### src/rtl/sequence_gen_pkg.sv
// Shared types and defaults for the serial pattern generator.
package seq_gen_pkg;

    typedef enum logic [1:0] {
        IDLE  = 2'd0,
        SHIFT = 2'd1,
        GAP   = 2'd2
    } state_e;

    localparam int unsigned DEFAULT_WIDTH    = 8;
    localparam logic [7:0]  DEFAULT_PATTERN  = 8'b0111_0001;
    localparam logic        DEFAULT_IDLE_BIT = 1'b1;

endpackage

### src/rtl/sequence_gen_if.sv
// Request/serial-output bundle of sequence_gen; the generator is the slave side.
interface sequence_gen_if #(
    parameter int unsigned REP_W = 4,
    parameter int unsigned GAP_W = 4
);
    logic             start;
    logic [REP_W-1:0] repeat_n;
    logic [GAP_W-1:0] gap;
    logic             stop;
    logic             a;
    logic             valid;
    logic             frame_start;
    logic             busy;
    logic             done;

    modport master (
        output start, repeat_n, gap, stop,
        input  a, valid, frame_start, busy, done
    );

    modport slave (
        input  start, repeat_n, gap, stop,
        output a, valid, frame_start, busy, done
    );
endinterface

### src/rtl/sequence_gen_shifter.sv
// Parallel-load shift register holding the pattern plus the index of the bit on the line.
module seq_gen_shifter
    import seq_gen_pkg::*;
#(
    parameter int unsigned      WIDTH   = DEFAULT_WIDTH,
    parameter logic [WIDTH-1:0] PATTERN = DEFAULT_PATTERN
) (
    input  logic clk,
    input  logic rst,
    input  logic load,
    input  logic shift,
    output logic next_bit,
    output logic last
);
    localparam int unsigned IDX_W = $clog2(WIDTH);

    logic [WIDTH-1:0] sr_q, sr_d;
    logic [IDX_W-1:0] idx_q, idx_d;

    always_comb begin
        sr_d  = sr_q;
        idx_d = idx_q;
        if (load) begin
            sr_d  = PATTERN;
            idx_d = IDX_W'(WIDTH - 1);
        end else if (shift) begin
            sr_d  = sr_q << 1;
            idx_d = idx_q - IDX_W'(1);
        end
    end

    always_ff @(posedge clk or posedge rst) begin
        if (rst) begin
            sr_q  <= '0;
            idx_q <= '0;
        end else begin
            sr_q  <= sr_d;
            idx_q <= idx_d;
        end
    end

    // sr_q[WIDTH-1] is the bit currently on the line; the one below it goes out next.
    assign next_bit = sr_q[WIDTH-2];
    assign last     = (idx_q == '0);

endmodule

### src/rtl/sequence_gen.sv
// Serial pattern generator: emits PATTERN MSB first, optionally repeated with idle gaps.
module sequence_gen
    import seq_gen_pkg::*;
#(
    parameter int unsigned      WIDTH    = DEFAULT_WIDTH,
    parameter logic [WIDTH-1:0] PATTERN  = DEFAULT_PATTERN,
    parameter int unsigned      REP_W    = 4,
    parameter int unsigned      GAP_W    = 4,
    parameter logic             IDLE_BIT = DEFAULT_IDLE_BIT
) (
    input  logic          clk,
    input  logic          rst,
    sequence_gen_if.slave bus
);
    state_e           state_q, state_d;
    logic [REP_W-1:0] copies_q, copies_d;
    logic [GAP_W-1:0] gap_l_q, gap_l_d;
    logic [GAP_W-1:0] gap_cnt_q, gap_cnt_d;
    logic             stop_pend_q, stop_pend_d;
    logic             a_q, a_d;
    logic             valid_q, valid_d;
    logic             fs_q, fs_d;
    logic             busy_q, busy_d;
    logic             done_q, done_d;

    logic sh_load, sh_shift, sh_next_bit, sh_last;
    logic stop_now;

    seq_gen_shifter #(
        .WIDTH  (WIDTH),
        .PATTERN(PATTERN)
    ) u_shifter (
        .clk     (clk),
        .rst     (rst),
        .load    (sh_load),
        .shift   (sh_shift),
        .next_bit(sh_next_bit),
        .last    (sh_last)
    );

    // A stop sampled on the deciding edge counts as well as one already pending.
    assign stop_now = stop_pend_q | bus.stop;

    always_comb begin
        state_d     = state_q;
        copies_d    = copies_q;
        gap_l_d     = gap_l_q;
        gap_cnt_d   = gap_cnt_q;
        stop_pend_d = stop_pend_q;
        a_d         = IDLE_BIT;
        valid_d     = 1'b0;
        fs_d        = 1'b0;
        done_d      = 1'b0;
        sh_load     = 1'b0;
        sh_shift    = 1'b0;

        unique case (state_q)
            IDLE: begin
                stop_pend_d = 1'b0;
                if (bus.start) begin
                    state_d  = SHIFT;
                    sh_load  = 1'b1;
                    copies_d = (bus.repeat_n == '0) ? '0 : bus.repeat_n - REP_W'(1);
                    gap_l_d  = bus.gap;
                    a_d      = PATTERN[WIDTH-1];
                    valid_d  = 1'b1;
                    fs_d     = 1'b1;
                end
            end
            SHIFT: begin
                stop_pend_d = stop_now;
                if (!sh_last) begin
                    sh_shift = 1'b1;
                    a_d      = sh_next_bit;
                    valid_d  = 1'b1;
                end else if (copies_q == '0 || stop_now) begin
                    state_d     = IDLE;
                    done_d      = 1'b1;
                    stop_pend_d = 1'b0;
                end else if (gap_l_q == '0) begin
                    sh_load  = 1'b1;
                    copies_d = copies_q - REP_W'(1);
                    a_d      = PATTERN[WIDTH-1];
                    valid_d  = 1'b1;
                    fs_d     = 1'b1;
                end else begin
                    state_d   = GAP;
                    gap_cnt_d = gap_l_q;
                end
            end
            GAP: begin
                stop_pend_d = stop_now;
                if (stop_now) begin
                    state_d     = IDLE;
                    done_d      = 1'b1;
                    stop_pend_d = 1'b0;
                end else if (gap_cnt_q == GAP_W'(1)) begin
                    state_d  = SHIFT;
                    sh_load  = 1'b1;
                    copies_d = copies_q - REP_W'(1);
                    a_d      = PATTERN[WIDTH-1];
                    valid_d  = 1'b1;
                    fs_d     = 1'b1;
                end else begin
                    gap_cnt_d = gap_cnt_q - GAP_W'(1);
                end
            end
            default: begin
                state_d = IDLE;
            end
        endcase

        busy_d = (state_d != IDLE);
    end

    always_ff @(posedge clk or posedge rst) begin
        if (rst) begin
            state_q     <= IDLE;
            copies_q    <= '0;
            gap_l_q     <= '0;
            gap_cnt_q   <= '0;
            stop_pend_q <= 1'b0;
            a_q         <= IDLE_BIT;
            valid_q     <= 1'b0;
            fs_q        <= 1'b0;
            busy_q      <= 1'b0;
            done_q      <= 1'b0;
        end else begin
            state_q     <= state_d;
            copies_q    <= copies_d;
            gap_l_q     <= gap_l_d;
            gap_cnt_q   <= gap_cnt_d;
            stop_pend_q <= stop_pend_d;
            a_q         <= a_d;
            valid_q     <= valid_d;
            fs_q        <= fs_d;
            busy_q      <= busy_d;
            done_q      <= done_d;
        end
    end

    assign bus.a           = a_q;
    assign bus.valid       = valid_q;
    assign bus.frame_start = fs_q;
    assign bus.busy        = busy_q;
    assign bus.done        = done_q;

endmodule
### src/flat_wrapper.sv
// flat-port wrapper written by rule: the top's interface ports become plain ports
module sequence_gen_flat import seq_gen_pkg::*;
#(
    parameter int unsigned      WIDTH    = DEFAULT_WIDTH,
    parameter logic [WIDTH-1:0] PATTERN  = DEFAULT_PATTERN,
    parameter int unsigned      REP_W    = 4,
    parameter int unsigned      GAP_W    = 4,
    parameter logic             IDLE_BIT = DEFAULT_IDLE_BIT
)
  (clk, rst, bus_start, bus_repeat_n, bus_gap, bus_stop, bus_a, bus_valid, bus_frame_start, bus_busy, bus_done);
  sequence_gen_if #(.REP_W(REP_W), .GAP_W(GAP_W)) bus_i ();
  input  logic clk;
  input  logic rst;
  input wire logic [$bits(bus_i.start)-1:0] bus_start;
  input wire logic [$bits(bus_i.repeat_n)-1:0] bus_repeat_n;
  input wire logic [$bits(bus_i.gap)-1:0] bus_gap;
  input wire logic [$bits(bus_i.stop)-1:0] bus_stop;
  output wire logic [$bits(bus_i.a)-1:0] bus_a;
  output wire logic [$bits(bus_i.valid)-1:0] bus_valid;
  output wire logic [$bits(bus_i.frame_start)-1:0] bus_frame_start;
  output wire logic [$bits(bus_i.busy)-1:0] bus_busy;
  output wire logic [$bits(bus_i.done)-1:0] bus_done;
  assign bus_i.start = bus_start;
  assign bus_i.repeat_n = bus_repeat_n;
  assign bus_i.gap = bus_gap;
  assign bus_i.stop = bus_stop;
  assign bus_a = bus_i.a;
  assign bus_valid = bus_i.valid;
  assign bus_frame_start = bus_i.frame_start;
  assign bus_busy = bus_i.busy;
  assign bus_done = bus_i.done;
  sequence_gen #(.WIDTH(WIDTH), .PATTERN(PATTERN), .REP_W(REP_W), .GAP_W(GAP_W), .IDLE_BIT(IDLE_BIT)) u_core (.clk(clk), .rst(rst), .bus(bus_i));
endmodule
### config.mk
export PLATFORM = ihp-sg13g2
export DESIGN_NAME = sequence_gen_flat
export DESIGN_NICKNAME = d
export VERILOG_FILES = /design/src/rtl/sequence_gen_pkg.sv /design/src/rtl/sequence_gen_if.sv /design/src/rtl/sequence_gen_shifter.sv /design/src/rtl/sequence_gen.sv /design/src/flat_wrapper.sv
export SDC_FILE = /design/constraint.sdc
export NUM_CORES = 1
export LEC_CHECK = 0
export BUFFER_PORTS_ARGS = -buffer_cell sg13g2_buf_2
export CORE_UTILIZATION = 55
export CTS_CLUSTER_SIZE = 7
export DETAILED_ROUTE_END_ITERATION = 12
export PLACE_DENSITY = 0.78
export SKIP_CTS_REPAIR_TIMING = 1
export SYNTH_ARGS = -nofsm -noshare
export SYNTH_HDL_FRONTEND = slang
export SYNTH_SLANG_ARGS = --single-unit
### constraint.sdc
create_clock -name clk -period 2.75 [get_ports clk]
set_input_delay 0.275 -clock clk [delete_from_list [all_inputs] [get_ports clk]]
set_output_delay 0.275 -clock clk [all_outputs]
set_load 0.02 [all_outputs]
==> Word level (Yosys, flattened, before mapping) <==
Index checks and enable logic that the tools add are counted.
{ "totals": {"regBits": 30, "inputBits": 12, "out_inout_bits": 5, "wordCells": 93} }
{ "classes": {"addsub": 4, "eq_ne": 11, "mux": 50, "bitwise_logic": 1, "n_reduce_logical": 15} }
{ "ops": {"columns": ["cell", "count"], "rows": [
  ["$mux W4", 12],
  ["$mux W1", 20],
  ["$mux W7", 2],
  ["$logic_not A4 Y1", 3],
  ["$mux W2", 6],
  ["$pmux W4 S3", 1],
  ["$sub A4 B1 Y4 const B", 3],
  ["$ne A2 B2 Y1 const B", 5],
  ["$pmux W1 S3", 3],
  ["$pmux W4 S2", 1],
  ["$reduce_bool A2 Y1", 4],
  ["$reduce_and A7 Y1", 1],
  ["$mux W3", 2],
  ["$ne A2 B1 Y1 const B", 3],
  ["$pmux W2 S3", 1],
  ["$reduce_and A6 Y1", 1],
  ["$eq A4 B1 Y1 const B", 1],
  ["$pmux W1 S2", 2],
  ["$logic_not A3 Y1", 1],
  ["$reduce_bool A3 Y1", 1],
  ["$sub A3 B1 Y3 const B", 1],
  ["$eq A2 B1 Y1 const B", 1],
  ["$eq A2 B2 Y1 const B", 1],
  ["$logic_not A2 Y1", 1],
  ["other kinds (4)", 4]
]} }

==> Depth between registers and ports, before layout <==
Gate-level depths: netlist of the first run.
{ "depth": {"word_depth": 6, "mapped_depth": 7, "mapped_depth_nobuf": 5} }

==> By module <==
A second synthesis of the first run with hierarchy kept.
{ "unflattened": {"hier_cells": 169, "area_unflattened_um2": 2834.0} }
{ "modules_own_cells": {"columns": ["module", "instances", "cells_each", "area_each_um2", "seq_area_each_um2"], "rows": [
  ["sequence_gen", 1, 129, 1992.1, 930.8],
  ["seq_gen_shifter", 1, 40, 841.9, 489.9]
]} }

==> Worst setup path after synthesis of the first run <==
No wires, ideal clock.
{ "synth_timing": {"path_kind": "input to register", "startpoint": "input bus_stop", "endpoint": "register u_core.gap_cnt_q[1]", "setup_ns": 0.125, "arrival_ns": 1.051, "required_time_ns": 2.625, "slack_ns": 1.574, "cell_stages": 6, "n_path_buf": 1, "path_cell_list": "or2_1 buf_4 or4_1 o21ai_1 a21oi_1 a21oi_1"} }
{ "synth_between": {"elab_chain_len": 4, "elab_cells_between_ends": 5, "classes_between": "eq/ne (2); bitwise (1); reduce/logical (2)"} }
{ "synth_rtl": {"columns": ["item", "line_no", "source"], "rows": [
  ["from (decl)", "flat_wrapper.sv:17", "input wire logic [$bits(bus_i.stop)-1:0] bus_stop;"],
  ["$or A1 B1 Y1 (*)", "sequence_gen.sv:42", "assign stop_now = stop_pend_q | bus.stop;"],
  ["$logic_or A1 B1 Y1", "sequence_gen.sv:76", "end else if (copies_q == '0 || stop_now) begin"],
  ["$ne A2 B2 Y1 (no source line)", null, null],
  ["$reduce_and A6 Y1 (no source line) (*)", null, null],
  ["to (signal assigned)", "sequence_gen.sv:132", "gap_cnt_q <= gap_cnt_d;"],
  ["to (decl)", "sequence_gen.sv:18", "logic [GAP_W-1:0] gap_cnt_q, gap_cnt_d;"]
]} }
Mark *: on every way between the ends. The rest lies on a longest branch, timed or not.
A chain may end at the register's enable or synchronous reset.

==> Final worst setup path of the first run <==
{ "layout_timing": {"startpoint": "register u_core.copies_q[0]", "endpoint": "register u_core.busy_q, in the netlist u_core.bus.busy"} }
{ "layout_between": {"elab_chain_len": 6} }
{ "layout_rtl": {"columns": ["item", "line_no", "source"], "rows": [
  ["from (decl)", "sequence_gen.sv:16", "logic [REP_W-1:0] copies_q, copies_d;"],
  ["from (signal assigned)", "sequence_gen.sv:130", "copies_q <= copies_d;"],
  ["$logic_not A4 Y1", "sequence_gen.sv:76", null],
  ["$logic_or A1 B1 Y1", "sequence_gen.sv:76", null],
  ["$mux W2", "sequence_gen.sv:76", null],
  ["$mux W2", "sequence_gen.sv:72", "if (!sh_last) begin"],
  ["$pmux W2 S3", "sequence_gen.sv:57", "unique case (state_q)"],
  ["named net u_core.state_d[0]", "sequence_gen.sv:15", "state_e state_q, state_d;"],
  ["$reduce_bool A2 Y1", "sequence_gen.sv:113", "busy_d = (state_d != IDLE);"],
  ["named net u_core.busy_d", "sequence_gen.sv:23", "logic busy_q, busy_d;"],
  ["to (signal assigned)", "sequence_gen.sv:137", "busy_q <= busy_d;"],
  ["to (decl)", "sequence_gen.sv:23", null]
]} }
The timed path passes the listed nets, and every way through them passes these cells.

==> impl_metrics.json, run 1 <==
{
  "status": "completed",
  "tns_ns": 0,
  "ys.flop_type": "dfrbpq_1",
  "synth_compound_area_frac": 0.138,
  "critical-path-top-delay-family": "simple AND/OR/NAND/NOR gates",
  "synth_comb_area_leader": "simple AND/OR/NAND/NOR gates",
  "skew_ns": 0.00419,
  "synthMuxAreaShare": 0.0402,
  "cts.sinks": 29,
  "cts_buffer_depth": 2,
  "ys_seq_area_frac": 0.524,
  "worstMarginPinSlew_ns": 0.405,
  "synthToLayoutAreaGrowth_pct": 10.9,
  "hp-start": "bus_gap[1]",
  "yosys-top-cells-count": "dfrbpq_1, o21ai_1, nand2_1",
  "initial_core_util": 0.572,
  "grt-ovfl-total": 0,
  "die_x_um": 105,
  "syn-mean-instance-area_um2": 16.8,
  "wl_um": 4370,
  "yosysWarningCount": 1,
  "cts_buffers": 9,
  "fin_crit_ns": 1.35,
  "gp_congestion": 0.471,
  "portBuffers": 16,
  "timing.rr.end": "u_core.bus.busy$_DFF_PP0_",
  "drive_above_1_share": 0.170,
  "multi_input_area_mm2": 0.00116,
  "min_to": "u_core.gap_l_q[1]$_DFFE_PP0P_",
  "synth_cells": 161,
  "nets": 205,
  "synth_most_common_cell": "dfrbpq_1",
  "route.vias.total": 1227,
  "drt_pre_antenna_iters": 4,
  "dr_wl_metal3_um": 1730,
  "vias_per_cell": 6.32,
  "worst-setup-path-type": "flip-flop to flip-flop",
  "relSlewSlack": 0.839,
  "drc_errors": 0,
  "drtAntennaViolNets": 0,
  "min_delay_path_depth": 2,
  "synth.area.top_cells": "dfrbpq_1, o21ai_1, nand2_1",
  "reg2reg_depth": 6,
  "worstPathArrival_ns": 1.45,
  "num_antenna_cells": 0,
  "clk_pin_slew_worst_paths_ns": 0.04,
  "cp-start-kind": "flip-flop",
  "fillerInstances": 239,
  "setup-violations-final": 0,
  "htree_levels": 3,
  "die_area_mm2": 0.0111,
  "p_leak_nw": 123,
  "clk_latency_ns": 0.21,
  "finalCritPeriodShare": 0.491,
  "drv_slew": 0,
  "endpoint_kind": "flip-flop",
  "synth_area_mm2": 0.00271,
  "cts_tree": "built",
  "path_buf_inv": 1,
  "grt_antenna_before_repair": 0,
  "wl_metal2_um": 2550,
  "grt_pass1_wl_um": 7550,
  "cp_max_fo": 7,
  "cts-root-buf": "buf_4",
  "synth-simple-area-share": 0.250,
  "dp_hpwl_um": 3370,
  "worstPathCellList": "nor4_2 > nor2_1 > a221oi_1 > buf_1 > nand2_2 > nand2b_1",
  "register_area_mm2": 0.00142,
  "grt_max_degree": 9,
  "grtUsageTotal": 0.0636,
  "avgRoutedWirePerCell_um": 22.5,
  "max-vdd-ir-drop_uv": 6510,
  "ios": 17,
  "totalPowerFinal_mw": 1.58,
  "crit_path_max_incr_delay_ns": 0.36,
  "coreArea_mm2": 0.00474,
  "grt_pass1_vias": 1304,
  "die_h_um": 105,
  "syn_nets": 173,
  "fanout_violations": 0,
  "cap_violations": 0,
  "rows": 18,
  "rsz0062_at_grt": "no",
  "first_iter_violations": 69,
  "cp_slowest_cell": "a221oi_1",
  "required_ns": 2.85,
  "ff2ff_setup_slack_ns": 1.40,
  "wl_metal4_um": 84,
  "synth_cell_types": 31,
  "synth.top_cell.area_share": 0.524,
  "max_freq_mhz": 741,
  "finalHoldViolations": 0,
  "p_per_area_mw_per_mm2": 526,
  "synth_xor_area_frac": 0,
  "r2r_start": "u_core.copies_q[0]$_DFFE_PP0P_",
  "ys_ff_latch": 29,
  "hold_ws_ns": 0.251,
  "hp-class": "input port to flip-flop",
  "yosysTopAreaCell": "dfrbpq_1",
  "tapCellCount": 0
}
sequential cells by signal, indices dropped and copies added, names as in the netlist, 3 cells and up:
signal	count
u_core.copies_q	4
u_core.u_shifter.sr_q	7
u_core.gap_l_q	4
u_core.gap_cnt_q	4
u_core.u_shifter.idx_q	3
cells by family (layout without fill, tap and decap cells):
| kind of cell | after synthesis | after routing |
|---|---|---|
| compound gates | 39 | 39 |
| mux | 6 | 6 |
| flops | 29 | 29 |
| buf+inv | 16 | 49 |
| simple gates | 71 | 71 |
routing by layer:
layer   share of wire  up-vias  global-route usage
Metal5              0        -                   0
Metal4          0.019        0             0.00268
Metal3           0.40       12              0.0901
Metal2           0.58      568               0.173
Metal1              -      647                   -
through the flow:
step,worst slack [ns],utilization,area [um^2],std cells
after floorplan,1.57,-,2710,161
after global placement,1.37,0.604,2860,182
after detailed placement,1.30,0.604,2860,182
after CTS,1.39,0.635,3010,194
after global routing,1.26,0.635,3010,194
final,1.40,0.635,3010,194
worst register-to-register path, stage delays in order (launching register included):
cell and delay, ns:
dfrbpq_1 0.21, nor4_2 0.18, nor2_1 0.10, a221oi_1 0.36, buf_1 0.24, nand2_2 0.07
nand2b_1 0.08
placed cells by master (no fill, tap or decap), types with 7 or more instances in the layout:
cell      synthesis  layout
o21ai_1          23      23
a21oi_1           8       8
nor2_1           12      12
nand2_1          17      17
nand3_1           7       7
dfrbpq_1         29      29
inv_1            11      14
buf_4             2       9
buf_2             1      16
buf_1             0       9
final cells by class:
| class | count | share of cell area |
|---|---|---|
| Sequential cell | 29 | 0.473 |
| Timing Repair Buffer | 25 | 0.0700 |
| Multi-Input combinational cell | 116 | 0.386 |
| Clock buffer | 9 | 0.0435 |
| Inverter | 12 | 0.0223 |
| Clock inverter | 3 | 0.00543 |
power by group:
group	internal [mW]	total, mW	switching [mW]
logic	0.183	0.424	0.241
registers	0.835	0.936	0.101
clock network	0.122	0.220	0.0976
how the worst max path moves through the flow:
| stage | start | depth (start not counted) | slack [ns] | endpoint |
|---|---|---|---|---|
| after floorplan | bus_stop | 6 | 1.57 | u_core.gap_cnt_q[1]$_DFFE_PP0P_ |
| after global placement | bus_stop | 7 | 1.37 | u_core.bus.busy$_DFF_PP0_ |
| after detailed placement | bus_stop | 7 | 1.30 | u_core.bus.busy$_DFF_PP0_ |
| after CTS | u_core.copies_q[0]$_DFFE_PP0P_ | 6 | 1.39 | u_core.bus.busy$_DFF_PP0_ |
| after global routing | u_core.copies_q[0]$_DFFE_PP0P_ | 6 | 1.26 | u_core.bus.busy$_DFF_PP0_ |
| final | u_core.copies_q[0]$_DFFE_PP0P_ | 6 | 1.40 | u_core.bus.busy$_DFF_PP0_ |
Note: power is estimated with default switching activity, not from simulation.
==> run 2, diff against run 1 <==
Settings changed: CORE_UTILIZATION 55 to 52, PLACE_DENSITY 0.78 to 0.77.
Clock period 2.75 ns to 1.2 ns, I/O delays scaled along.
==> impl_metrics.json, run 2 (synthesized netlist as in run 1, its figures left out) <==
{
  "skew_ns": 0.00376,
  "place_ws_ns": 0.0451,
  "drt_pre_antenna_iters": 4,
  "wl_um": 4620,
  "timing.rr.end": "u_core.gap_cnt_q[3]$_DFFE_PP0P_",
  "vias_per_cell": 6.28,
  "status": "completed",
  "worstMarginPinSlew_ns": 0.253,
  "drc_errors": 0,
  "drive_above_1_share": 0.191,
  "mostFrequentLayoutCells": "dfrbpq_1, o21ai_1, buf_2, buf_1, nand2_1",
  "fin_crit_ns": 1.16,
  "finalCritPeriodShare": 0.969,
  "grtUsageTotal": 0.0607,
  "required_ns": 1.29,
  "portBuffers": 16,
  "clk_latency_ns": 0.21,
  "rsz0062_at_grt": "yes",
  "grt-ovfl-total": 0,
  "avgRoutedWirePerCell_um": 22.1,
  "grt_max_degree": 9,
  "tapCellCount": 0,
  "fanout_violations": 0,
  "design_area_mm2": 0.00313,
  "synthToLayoutAreaGrowth_pct": 15.5,
  "worst-setup-path-type": "flip-flop to flip-flop",
  "cts.sinks": 29,
  "nets": 220,
  "relSlewSlack": 0.899,
  "max_freq_mhz": 860,
  "drtAntennaViolNets": 0,
  "placed_cell_area_mm2": 0.00292,
  "setup-violations-final": 0,
  "gp_congestion": 0.512,
  "cp-endpoint": "u_core.gap_cnt_q[3]$_DFFE_PP0P_",
  "cp_max_fo": 6,
  "grt_pass1_vias": 1247,
  "ff2ff_setup_slack_ns": 0.04,
  "p_per_area_mw_per_mm2": 1180,
  "finalHoldViolations": 0,
  "setup_slack_ns": 0.0367,
  "num_antenna_cells": 0,
  "drv_slew": 0,
  "p_leak_nw": 125,
  "worstPathArrival_ns": 1.25,
  "coreArea_mm2": 0.00487,
  "r2r_start": "u_core.u_shifter.idx_q[1]$_DFFE_PP0P_",
  "die_area_mm2": 0.0115,
  "die_x_um": 107,
  "cts_buffer_depth": 2,
  "final_common_cell": "dfrbpq_1",
  "die_h_um": 107,
  "cp-start-kind": "flip-flop",
  "hp-class": "input port to flip-flop",
  "htree_levels": 3,
  "reg2reg_depth": 5,
  "first_iter_violations": 89,
  "rows": 18,
  "regMostFlops": "u_core.u_shifter.sr_q",
  "cts_buffers": 9,
  "crit_start": "u_core.u_shifter.idx_q[1]$_DFFE_PP0P_",
  "grt_antenna_before_repair": 0,
  "grt_pass1_wl_um": 7470,
  "max-vdd-ir-drop_uv": 8110,
  "endpoint_kind": "flip-flop",
  "ios": 17,
  "largest_reg_flops": 7,
  "route.vias.total": 1312,
  "dp_hpwl_um": 3600,
  "cts_tree": "built",
  "cts-root-buf": "buf_4",
  "initial_core_util": 0.557,
  "clk_pin_slew_worst_paths_ns": 0.04,
  "cap_violations": 0
}
-- run 2: cell types whose count changed in the layout (fill, tap and decap cells not counted), sizes merged --
cell,change
buf,+15
-- run 2: worst min path at each step --
stage | slack [ns] | from | end | depth (start not counted)
4_1_cts | 0.09 | bus_gap[0] | u_core.gap_l_q[0]$_DFFE_PP0P_ | 2
6_report | 0.1 | bus_gap[0] | u_core.gap_l_q[0]$_DFFE_PP0P_ | 2
3_5_place_dp | 0.29 | u_core.u_shifter.sr_q[3]$_DFFE_PP0P_ | u_core.u_shifter.sr_q[3]$_DFFE_PP0P_ | 2
5_1_grt | 0.08 | bus_gap[2] | u_core.gap_l_q[2]$_DFFE_PP0P_ | 2
3_3_place_gp | 0.28 | u_core.u_shifter.sr_q[0]$_DFFE_PP0P_ | u_core.u_shifter.sr_q[1]$_DFFE_PP0P_ | 2
2_1_floorplan | 0.25 | bus_gap[0] | u_core.gap_l_q[0]$_DFFE_PP0P_ | 1
-- run 2: worst max-delay path, cell delays in order, from the launching register on --
cell and delay (ns):
dfrbpq_2 0.22, or3_1 0.17, or4_1 0.21, o21ai_1 0.23, buf_2 0.16, a22oi_1 0.07
-- run 2: power by group --
group          internal (mW)  total, mW  switching (mW)
registers               1.92       2.14           0.225
clock network          0.281      0.503           0.223
logic                  0.466       1.06           0.589
total                   2.66       3.70            1.04
-- run 2: area by class of cell --
cell class | instances | area, um^2
timing repair buffer | 40 | 327
multi-input combinational | 116 | 1170
clock inverter | 3 | 16.3
clock buffer | 9 | 131
inverter | 12 | 67.1
sequential | 29 | 1420
fill | 251 | 1740
-- run 2: per-layer routing --
layer   up-vias  share of wire  track usage  routed length, um
Metal3       57           0.39       0.0844               1800
Metal2      571           0.54        0.164               2500
Metal5        -              0            0                  0
Metal4        0          0.070      0.00554                322
Metal1      684              -            -                  -
-- run 2: through the flow --
step | instances | total power, mW | util | hold WS (ns) | setup TNS, ns
3_3_place_gp | 190 | 3.09 | 0.600 | 0.281 | 0
3_5_place_dp | 190 | 3.16 | 0.600 | 0.294 | 0
6_report | 209 | 3.70 | 0.643 | 0.0974 | 0
2_1_floorplan | 161 | 2.87 | - | 0.249 | 0
4_1_cts | 202 | 3.67 | 0.631 | 0.0911 | 0
5_1_grt | 209 | 3.92 | 0.643 | 0.0832 | -0.0278
